<file path="src/rtl/fetch_unit.sv">
// Instruction fetch unit: single-outstanding fetch, holds the instruction for the
// decoder, and computes the next PC from branch/jump controls when it is consumed.
module fetch_unit #(
  parameter logic [31:0] RESET_PC = 32'h0040_0000
) (
  input  logic        clk,
  input  logic        reset,
  output logic        imem_req,
  output logic [31:0] imem_addr,
  input  logic        imem_ack,
  input  logic [31:0] imem_rdata,
  output logic [31:0] instr,
  output logic        instr_valid,
  input  logic        instr_ready,
  input  logic        BranchEQ,
  input  logic        BranchNE,
  input  logic        Jump,
  input  logic        JumpReg,
  input  logic        Zero,
  input  logic [31:0] jr_target,
  output logic [31:0] pc,
  output logic [31:0] retired,
  output logic        addr_err,
  output logic [1:0]  o_dbg_state
);

  // Handshakes: memory data is taken on a cycle with imem_req=1 and imem_ack=1;
  // the held instruction is consumed on a cycle with instr_valid=1 and instr_ready=1.

  typedef enum logic [1:0] {
    FETCH = 2'd0,
    HOLD  = 2'd1,
    ERR   = 2'd2
  } state_t;

  state_t      r_state;
  state_t      w_next_state;
  logic [31:0] r_pc;
  logic [31:0] r_instr;
  logic [31:0] r_retired;
  logic        r_addr_err;

  logic [31:0] w_pc4;
  logic [31:0] w_br_off;
  logic [31:0] w_next_pc;
  logic        w_taken;
  logic        w_consume;
  logic        w_misaligned;

  assign w_pc4        = r_pc + 32'd4;
  assign w_br_off     = {{14{r_instr[15]}}, r_instr[15:0], 2'b00};
  assign w_taken      = (BranchEQ & Zero) | (BranchNE & ~Zero);
  assign w_consume    = (r_state == HOLD) && instr_ready;
  assign w_misaligned = (w_next_pc[1:0] != 2'b00);

  always_comb begin
    w_next_pc = w_pc4;
    if (JumpReg)
      w_next_pc = jr_target;
    else if (Jump)
      w_next_pc = {w_pc4[31:28], r_instr[25:0], 2'b00};
    else if (w_taken)
      w_next_pc = w_pc4 + w_br_off;
  end

  always_comb begin
    w_next_state = r_state;
    case (r_state)
      FETCH:   if (imem_ack) w_next_state = HOLD;
      HOLD:    if (instr_ready) w_next_state = w_misaligned ? ERR : FETCH;
      ERR:     w_next_state = ERR;
      default: w_next_state = FETCH;
    endcase
  end

  always_ff @(posedge clk or posedge reset) begin
    if (reset) begin
      r_state    <= FETCH;
      r_pc       <= RESET_PC;
      r_instr    <= 32'd0;
      r_retired  <= 32'd0;
      r_addr_err <= 1'b0;
    end else begin
      r_state <= w_next_state;
      if ((r_state == FETCH) && imem_ack)
        r_instr <= imem_rdata;
      // A misaligned target retires the instruction but leaves pc on it.
      if (w_consume) begin
        r_retired <= r_retired + 32'd1;
        if (w_misaligned)
          r_addr_err <= 1'b1;
        else
          r_pc <= w_next_pc;
      end
    end
  end

  assign imem_req    = (r_state == FETCH);
  assign imem_addr   = r_pc;
  assign instr       = r_instr;
  assign instr_valid = (r_state == HOLD);
  assign pc          = r_pc;
  assign retired     = r_retired;
  assign addr_err    = r_addr_err;
  assign o_dbg_state = r_state;

endmodule

</file>
<file path="config.mk">
export PLATFORM = ihp-sg13g2
export DESIGN_NAME = fetch_unit
export DESIGN_NICKNAME = d
export VERILOG_FILES = /design/src/rtl/fetch_unit.sv
export SDC_FILE = /design/constraint.sdc
export NUM_CORES = 1
export LEC_CHECK = 0
export BUFFER_PORTS_ARGS = -buffer_cell sg13g2_buf_2
export CAP_MARGIN = 10
export CORE_ASPECT_RATIO = 1.4
export CORE_MARGIN = 20
export CORE_UTILIZATION = 35
export DETAILED_ROUTE_END_ITERATION = 12
export PLACE_DENSITY_LB_ADDON = 0.25
export SLEW_MARGIN = 20
export SYNTH_ARGS = -nofsm -noshare
export SYNTH_HDL_FRONTEND = slang
export SYNTH_SLANG_ARGS = --single-unit
</file>
<file path="constraint.sdc">
create_clock -name clk -period 6.8 [get_ports clk]
set_clock_uncertainty 0.15 [all_clocks]
set_input_delay 0.34 -clock clk [delete_from_list [all_inputs] [get_ports clk]]
set_output_delay 0.34 -clock clk [all_outputs]
set_load 0.05 [all_outputs]
</file>
Yosys cells after proc, flatten, opt, wreduce, memory -nomap -nowiden
Index checks and enable logic that the tools add are counted.
{"block": "op_classes", "add_sub_neg": 3, "mux": 7, "n_reduce_logical": 7, "bitwise_logic": 5, "n_eq_ne": 4}
{"op": "$mux 32", "count": 3}
{"op": "$add 32x1->32 const B", "count": 1}
{"op": "$add 32x3->32 const B", "count": 1}
{"op": "$add 32x32->32", "count": 1}
{"op": "$mux 2", "count": 3}
{"op": "$pmux 2 s3", "count": 1}
{"op": "$reduce_and 2->1", "count": 3}
{"op": "$ne 2x1->1 const B", "count": 2}
{"op": "$and 1x1->1", "count": 2}
{"op": "$eq 2x1->1 const B", "count": 1}
{"op": "$eq 2x2->1 const B", "count": 1}
{"op": "$logic_and 1x1->1", "count": 2}
{"op": "$logic_not 2->1", "count": 1}
{"op": "$not 1->1", "count": 2}
{"op": "$reduce_bool 2->1", "count": 1}
{"op": "$or 1x1->1", "count": 1}
{"block": "word_totals", "wordCells": 31, "reg_bits": 99, "output_inout_bits": 133}

Longest topological paths before layout
Gate-level depths: netlist of the first run.
{"block": "depth", "depth_word": 10, "depth_mapped": 17, "mapped_depth_nobuf": 13}

Least setup slack after synthesis of the first run
OpenSTA, ideal clock, no wires.
{"block": "synth_path", "path_type": "register -> register", "start": "register r_retired[0] (netlist: retired[0])", "end": "register r_retired[31] (netlist: retired[31])", "period_less_slack_ns": 3.004, "path_stages_with_launch": 18, "setup_slack_ns": 3.796, "path_buffers": 4, "setup_ns": 0.129, "arrival_ns": 2.725, "t_required_ns": 6.521, "cell_sequence": "dfrbpq_1 nand4_1 nor4_2 nand4_1 nor2_2 and4_1 buf_8 and4_1 buf_8 and4_1 buf_4 and4_1 buf_4 nand4_1 nor2_2 and3_2 nand3_1 xnor2_1"}
{"block": "synth_between", "elab_chain_cells": 1}
{"element": "start, declared", "line": "40", "rtl": "logic [31:0] r_retired;"}
{"element": "start signal, assigned", "line": "89", "rtl": "r_retired <= r_retired + 32'd1;"}
{"element": "$add 32x1->32", "line": "89"}
No other way between the ends.
A chain may end at the register's enable or synchronous reset.

Worst setup path in the final report of the first run
{"block": "layout_path", "start": "register r_pc[10] (netlist: imem_addr[10])", "end": "register r_pc[28] (netlist: imem_addr[28])"}
{"block": "layout_between", "elab_chain_cells": 5}
{"element": "start, declared", "line": "38", "rtl": "logic [31:0] r_pc;"}
{"element": "start signal, assigned", "line": "93", "rtl": "r_pc <= w_next_pc;"}
{"element": "$add 32x3->32 (*)", "line": "50", "rtl": "assign w_pc4 = r_pc + 32'd4;"}
{"element": "$add 32x32->32", "line": "63", "rtl": "w_next_pc = w_pc4 + w_br_off;"}
{"element": "$mux 32", "line": "62", "rtl": "else if (w_taken)"}
{"element": "$mux 32 (*)", "line": "60", "rtl": "else if (Jump)"}
{"element": "$mux 32 (*)", "line": "58", "rtl": "if (JumpReg)"}
Mark *: on every way between the ends. The rest lies on a longest branch, timed or not.

==> summary.md, run 1 <==
| Metric | Value |
|---|---|
| Metal2 WL | `17.2 mm` |
| First-pass GRT wire length | `50.4 mm` |
| Synth cell count leaders | `buf_1 (105), dfrbpq_1 (99), o21ai_1 (88)` |
| PD cells | `222 mW/mm^2` |
| Slew @ Worst Pin | `0.468 ns` |
| P_int | `2.02 mW` |
| Yosys warns | `1` |
| CTS tree | `done` |
| Final count of negative-setup-slack endpoints | `0` |
| Seq pwr share | `34.8%` |
| Setup crit start kind | `flop` |
| Post-CTS Hold Buffers | `0` |
| Slowest-stage cell, CP | `nor4_2` |
| Combinational cell fraction of total power | `49.5%` |
| CTS HTree Levels | `4` |
| Number of port buffers | `205` |
| Critical path cell sequence | `nand3_1 > nor4_2 > buf_1 > and2_1 > or2_1 > nor3_1 > nor4_1 > nand4_1 > a22oi_1 > nand2b_2 > a21o_1 > mux2_1 > and4_1 > a221oi_1` |
| Fraction of layout cells with a size suffix above 1 | `20.1%` |
| Antenna violations before repair | `0` |
| Util after Layout | `42.0%` |
| Slew Viols, Final | `0` |
| Synth unique cells | `35` |
| Drt drc | `0` |
| Fin crit period | `3.18 ns` |
| Skew-Pair Late Insertion Delay | `0.31 ns` |
| Worst-path fanout max | `8` |
| Longest Clk Path Bufs | `2` |
| Seq/Total Area, Yosys | `36.0%` |
| WP data required | `6.81 ns` |
| Worst IR Drop VDD | `0.00271 V` |
| Post-Syn Nets | `1029` |
| Post-CTS resize count | `0` |
| Routed via count | `7136` |
| Clock sink total | `99` |
| Initial Util | `35.9%` |
| RSZ-0062 raised after global routing | `no` |
| Total global routing overflow | `0` |
| Pre-Repair DR Iteration Count | `5` |
| CTS root buffer | `buf_8` |
| Area growth syn-to-layout | `16.9%` |
| Post CTS Setup Buffer Count | `0` |
| Max-fanout violation count | `1` |
| ANT cells | `0` |
| Vias in the first global route | `7074` |
| # Taps | `0` |
| DR WL/cell | `29.7 um` |
| Final worst-path cycle share | `46.8%` |
| Core area | `0.0374 sq mm` |
| Nets | `1218` |
| Mapped Avg Cell Area | `14.1 sq um` |
| Psw | `1.48 mW` |
| Die Area | `0.0560 sq mm` |
| Largest net degree at the start of global routing | `17` |
| Core Rows | `60` |
| Worst reg2reg path startpoint | `imem_addr[10]` |
| Cells after Synth | `956` |
| Routed wl Metal4 | `1.02 mm` |
| Clk pwr share | `15.6%` |
| Dominant cell by count in the synthesized netlist | `buf_1` |
| Setup TNS | `0 ns` |
| Total wire length | `34.4 mm` |
| Yosys reg bits | `99` |
| Final RePlAce weighted congestion | `0.565` |
| Clock slew seen by the registers of the worst setup and hold paths | `0.03 ns` |
| Status | `finished, violations left` |
| Vias per inst | `6.17` |
| Worst Setup End Kind | `flop` |
| All-Layer GR Usage | `8.06%` |
| Iteration-0 DRC Markers | `357` |
| # Max-Cap Violations | `0` |
| TritonCTS Buffers | `17` |
| Violations in the final reports | `max-fanout violations` |
| Worst hold slack | `0.0549 ns` |
| Leakage | `1440 nW` |
| Post-synth top area share | `36.0%` |
| Area leader, netlist | `dfrbpq_1` |
| Peak Freq | `314 MHz` |
| Die height | `272 um` |
| Hold_sp | `instr_ready` |
| CP arrival | `3.19 ns` |
| Final-report hold violation count | `0` |
| Die X | `206 um` |
| Slew headroom | `81.3%` |
| CP max stage delay | `0.41 ns` |
| Switching part of the total | `42.3%` |
| Metal3 wire len | `16.1 mm` |
| Fillcell total | `2372` |
| Top FF cell, synth | `dfrbpq_1` |
| Cell Area, Synth | `0.0135 sq mm` |
| HP Class | `input pin to flop` |
| Synth area leaders | `dfrbpq_1 (36%), mux2_1 (7.1%), xnor2_1 (5.9%), o21ai_1 (5.9%), buf_1 (5.7%)` |
| Post-DRT Antenna Nets | `0` |
| Final HPWL DP | `28.2 mm` |
| I/O Pins | `206` |
| Critical path class | `flop to flop` |
| Critical path origin | `imem_addr[10]` |
[worst max-delay path: cells and delay by family (launching register included)]
kind                   cells  cell delay (ns)
AO/OA/AOI/OAI              3             0.49
multiplexers               1             0.18
AND/OR/NAND/NOR            9             1.73
buffers and inverters      1             0.22
flip-flops                 1             0.27
[state kept, by name, summed over array words and instances, names as in the netlist]
name	count
o_dbg_state	2
retired	32
imem_addr	32
addr_err	1
instr	32
[layer usage]
layer / GRT usage [%] / vias up / share of wire, %
Metal5: 0 / - / 0.16
Metal4: 0.160 / 2 / 3.0
Metal3: 13.2 / 167 / 47
Metal2: 19.6 / 3234 / 50
Metal1: - / 3733 / -
[final timing paths]
path,endpoint,slack (ns),cells past startpoint
max in group asynchronous,instr[1],5.44,5
min in group asynchronous,instr[29],0.21,2
max reg2reg,imem_addr[28],3.62,14
min reg2reg,retired[31],0.13,1
min,o_dbg_state[0],0.05,2
max,imem_addr[28],3.62,14
[logic make-up (layout without fill, tap and decap cells)]
kind of cell              Yosys count  in the layout  share of synthesized area [%]
and+or+nand+nor                   359            359                           24.3
DFF                                99             99                           36.0
muxes                              53             53                           7.15
xor gates and xnor gates           73             73                           7.87
buffers and inverters             164            364                           9.44
AOI/OAI and AO/OA                 208            208                           15.2
[stage by stage]
| stage | worst slack [ns] | cells | total power [mW] | area (sq um) |
|---|---|---|---|---|
| finish | 3.62 | 1156 | 3.50 | 15700 |
| detailed placement | 3.65 | 1126 | 2.96 | 14900 |
| CTS | 3.64 | 1156 | 3.52 | 15700 |
| floorplan | 3.80 | 956 | 2.55 | 13500 |
| global placement | 3.69 | 1126 | 2.96 | 14900 |
| global route | 3.34 | 1156 | 3.69 | 15700 |
[cells in the final DEF (no fill, tap or decap), types with 23 or more instances in the layout]
master | netlist | final
buf_2 | 9 | 205
dfrbpq_1 | 99 | 99
buf_1 | 105 | 89
o21ai_1 | 88 | 88
nand2_1 | 83 | 83
a21oi_1 | 70 | 70
nor2_1 | 69 | 69
xnor2_1 | 55 | 55
inv_1 | 40 | 53
mux2_1 | 53 | 53
nand3_1 | 39 | 39
nor3_1 | 30 | 30
a22oi_1 | 23 | 23
[final cells by class]
class / instances / area, sq um / area share, %
Timing Repair Buffer: 294 / 2510 / 15.9
Multi-Input combinational cell: 693 / 7340 / 46.6
Clock inverter: 13 / 70.8 / 0.450
Clock buffer: 17 / 749 / 4.76
Sequential cell: 99 / 4850 / 30.8
Inverter: 40 / 218 / 1.38
[power by group through the flow]
stage	Sequential, mW	Clock [mW]	Combinational [mW]
after floorplan	1.47	0	1.08
after global placement	1.23	0	1.73
after detailed placement	1.23	0	1.73
after CTS	1.23	0.561	1.74
after global routing	1.25	0.583	1.86
final	1.22	0.547	1.73
(Power assumes the default switching activity.)
==> run 2: changes to the inputs <==
--- a/config.mk
+++ b/config.mk
@@ -5,6 +5,7 @@
 export SDC_FILE = /design/constraint.sdc
 export NUM_CORES = 1
 export LEC_CHECK = 0
+export ABC_AREA = 1
 export BUFFER_PORTS_ARGS = -buffer_cell sg13g2_buf_2
 export CAP_MARGIN = 10
 export CORE_ASPECT_RATIO = 1.4
==> constraint.sdc (replaced) <==
create_clock -name clk -period 3 [get_ports clk]
set_clock_uncertainty 0.15 [all_clocks]
set_input_delay 0.15 -clock clk [delete_from_list [all_inputs] [get_ports clk]]
set_output_delay 0.15 -clock clk [all_outputs]
set_load 0.05 [all_outputs]
==> summary.md, run 2 <==
| Metric | Value |
|---|---|
| Worst path bufs/invs | `31` |
| Vias in the first global route | `7053` |
| Total global routing overflow | `0` |
| Final-report hold violation count | `0` |
| DR WL/cell | `24.6 um` |
| Slew @ Worst Pin | `0.409 ns` |
| CP max stage delay | `0.18 ns` |
| Fraction of layout cells with a size suffix above 1 | `25.0%` |
| Core area | `0.0327 sq mm` |
| Final count of negative-setup-slack endpoints | `10` |
| Iteration-0 DRC Markers | `378` |
| Area leader, netlist | `dfrbpq_1` |
| Overall power | `8.47 mW` |
| Commonest non-fill, non-tap cell in the layout | `buf_2` |
| Setup TNS | `-0.895 ns` |
| Synth cell count leaders | `nand2_1 (124), inv_1 (103), dfrbpq_1 (99), nor2_1 (99), a21oi_1 (70)` |
| Post-placement setup slack | `-0.166 ns` |
| Post-Syn Nets | `948` |
| Core Rows | `56` |
| Synth area leaders | `dfrbpq_1 (41%), nand2_1 (7.7%), xnor2_1 (7.5%), nor2_1 (6.1%), a21oi_1 (5.4%)` |
| Final HPWL DP | `25.3 mm` |
| Slew Viols, Final | `0` |
| Simple-gate share of the synthesized area | `25.6%` |
| Initial Util | `35.9%` |
| TritonCTS Buffers | `17` |
| Leakage | `1100 nW` |
| Largest net degree at the start of global routing | `17` |
| CTS root buffer | `buf_8` |
| I/O Pins | `206` |
| Yosys reg bits | `99` |
| Clock slew seen by the registers of the worst setup and hold paths | `0.03 ns` |
| Largest family of logic cells by synthesized area | `simple AND/OR/NAND/NOR gates` |
| # Max-Cap Violations | `0` |
| PD cells | `504 mW/mm^2` |
| Xor and xnor area share after synthesis | `8.53%` |
| Die Area | `0.0500 sq mm` |
| Critical path class | `flop to flop` |
| Worst Setup End Kind | `flop` |
| Most used cell, CP | `buf_1` |
| Dominant cell by count in the synthesized netlist | `nand2_1` |
| PnR worst setup slack | `-0.365 ns` |
| Peak Freq | `297 MHz` |
| # Taps | `0` |
| Vias per inst | `5.25` |
| Cells on worst reg2reg path | `38` |
| Post-synth top area share | `41.3%` |
| Worst hold path stage count | `4` |
| Slew headroom | `83.7%` |
| Compound-Gate Fraction of Synth Area | `13.1%` |
| Final worst-path cycle share | `112%` |
| Cells after Synth | `875` |
| Die X | `195 um` |
| Worst IR Drop VDD | `0.00592 V` |
| Crit path depth | `38` |
| Total wire length | `32.9 mm` |
| Critical path origin | `imem_addr[3]` |
| Setup crit start kind | `flop` |
| Status | `finished, violations left` |
| WP data required | `3.02 ns` |
| Top FF cell, synth | `dfrbpq_1` |
| Crit-path leading delay family | `buffers and inverters` |
| Mapped Avg Cell Area | `13.4 sq um` |
| Fin crit period | `3.36 ns` |
| Pre-Repair DR Iteration Count | `4` |
| Violations in the final reports | `max-fanout violations, negative setup slack` |
| Worst reg2reg path startpoint | `imem_addr[3]` |
| Hold_sp | `jr_target[4]` |
| Final RePlAce weighted congestion | `0.566` |
| Most frequent cells in the layout | `buf_2 (219), buf_1 (216), inv_1 (112), dfrbpq_1 (99), nand2_1 (97)` |
| Antenna violations before repair | `0` |
| Skew-Pair Late Insertion Delay | `0.31 ns` |
| Yosys warns | `1` |
| CP arrival | `3.39 ns` |
| Post-DRT Antenna Nets | `0` |
| Drt drc | `0` |
| Nets | `1402` |
| Routed via count | `7041` |
| Worst-path fanout max | `3` |
| First-pass GRT wire length | `48.8 mm` |
| Die height | `257 um` |
| CTS tree | `done` |
| Max-fanout violation count | `1` |
| Slowest-stage cell, CP | `dfrbpq_1` |
| Longest Clk Path Bufs | `2` |
| Multiplexer share of the synthesized area | `1.55%` |
| Number of port buffers | `205` |
| Synth unique cells | `30` |
| Clock sink total | `99` |
| Cell Area, Synth | `0.0117 sq mm` |
| HP Class | `input pin to flop` |
| All-Layer GR Usage | `8.62%` |
| CTS HTree Levels | `4` |
| Worst hold slack | `0.0142 ns` |
| RSZ-0062 raised after global routing | `yes` |
| ANT cells | `0` |
| Seq/Total Area, Yosys | `41.3%` |
| Area growth syn-to-layout | `43.3%` |
[run 2: cell count changes after synthesis, sizes merged, moves of 11 or more]
cell / change
a22oi: -11
and2: -20
buf: -61
inv: +69
mux2: -43
nand2: +59
nand3: +13
nand4: -14
nor2: +39
nor2b: +15
nor3: -23
nor4: -17
o21ai: -24
or2: -11
[run 2: per-stage QoR]
stage               instances  instance area, sq um  util [%]
floorplan                 875                 11700         -
global route             1340                 16800      51.4
global placement         1175                 14200      43.4
CTS                      1321                 16500      50.3
finish                   1340                 16800      51.4
detailed placement       1175                 14200      43.4
[run 2: final cells by class]
cell class                      count  area [sq um]
Inverter                          109           615
Fill cell                        1959         15900
Sequential cell                    99          4850
Multi-Input combinational cell    604          5940
Clock inverter                     13          70.8
Clock buffer                       17           749
Timing Repair Buffer              498          4600
[run 2: per-layer routing]
metal	vias to the layer above	GRT usage [%]	wire length [um]
Metal5	-	0	75
Metal4	6	0.206	1550
Metal3	179	12.9	13600
Metal2	3078	22.6	17700
Metal1	3778	-	-
[run 2: timing repair]
| item | 4_1_cts | 5_1_grt |
|---|---|---|
| hold endpoints to repair | 58 | 0 |
| resized for setup | 13 | 60 |
| pin swaps | 12 | 30 |
| endpoints found under the setup margin | 8 | 19 |
| setup buffers | 56 | 41 |
| hold buffers | 60 | 0 |
[run 2: path summary, 6_finish.rpt]
kind	end	slack [ns]
worst max register to register	imem_addr[7]	-0.36
min in group asynchronous	imem_addr[3]	0.05
max in group asynchronous	retired[10]	2.00
worst min register to register	retired[31]	0.12
worst max-delay path	imem_addr[7]	-0.36
worst min-delay path	imem_addr[4]	0.01
[run 2: cells by family (layout without fill, tap and decap cells)]
| group | after synthesis | in the layout |
|---|---|---|
| compound gates | 160 | 160 |
| xor+xnor | 69 | 69 |
| buf+inv | 172 | 637 |
| flops | 99 | 99 |
| mux | 10 | 10 |
| simple gates | 365 | 365 |
[run 2: tightest hold or removal path: stages]
cell	delay, ns
buf_2	0.05
nand2b_1	0.07
a21oi_1	0.06
a22oi_1	0.07
[run 2: power breakdown]
| part | switching, mW | internal, mW |
|---|---|---|
| logic | 2.93 | 1.72 |
| registers | 0.223 | 2.37 |
| clock network | 0.417 | 0.812 |
| total | 3.57 | 4.90 |
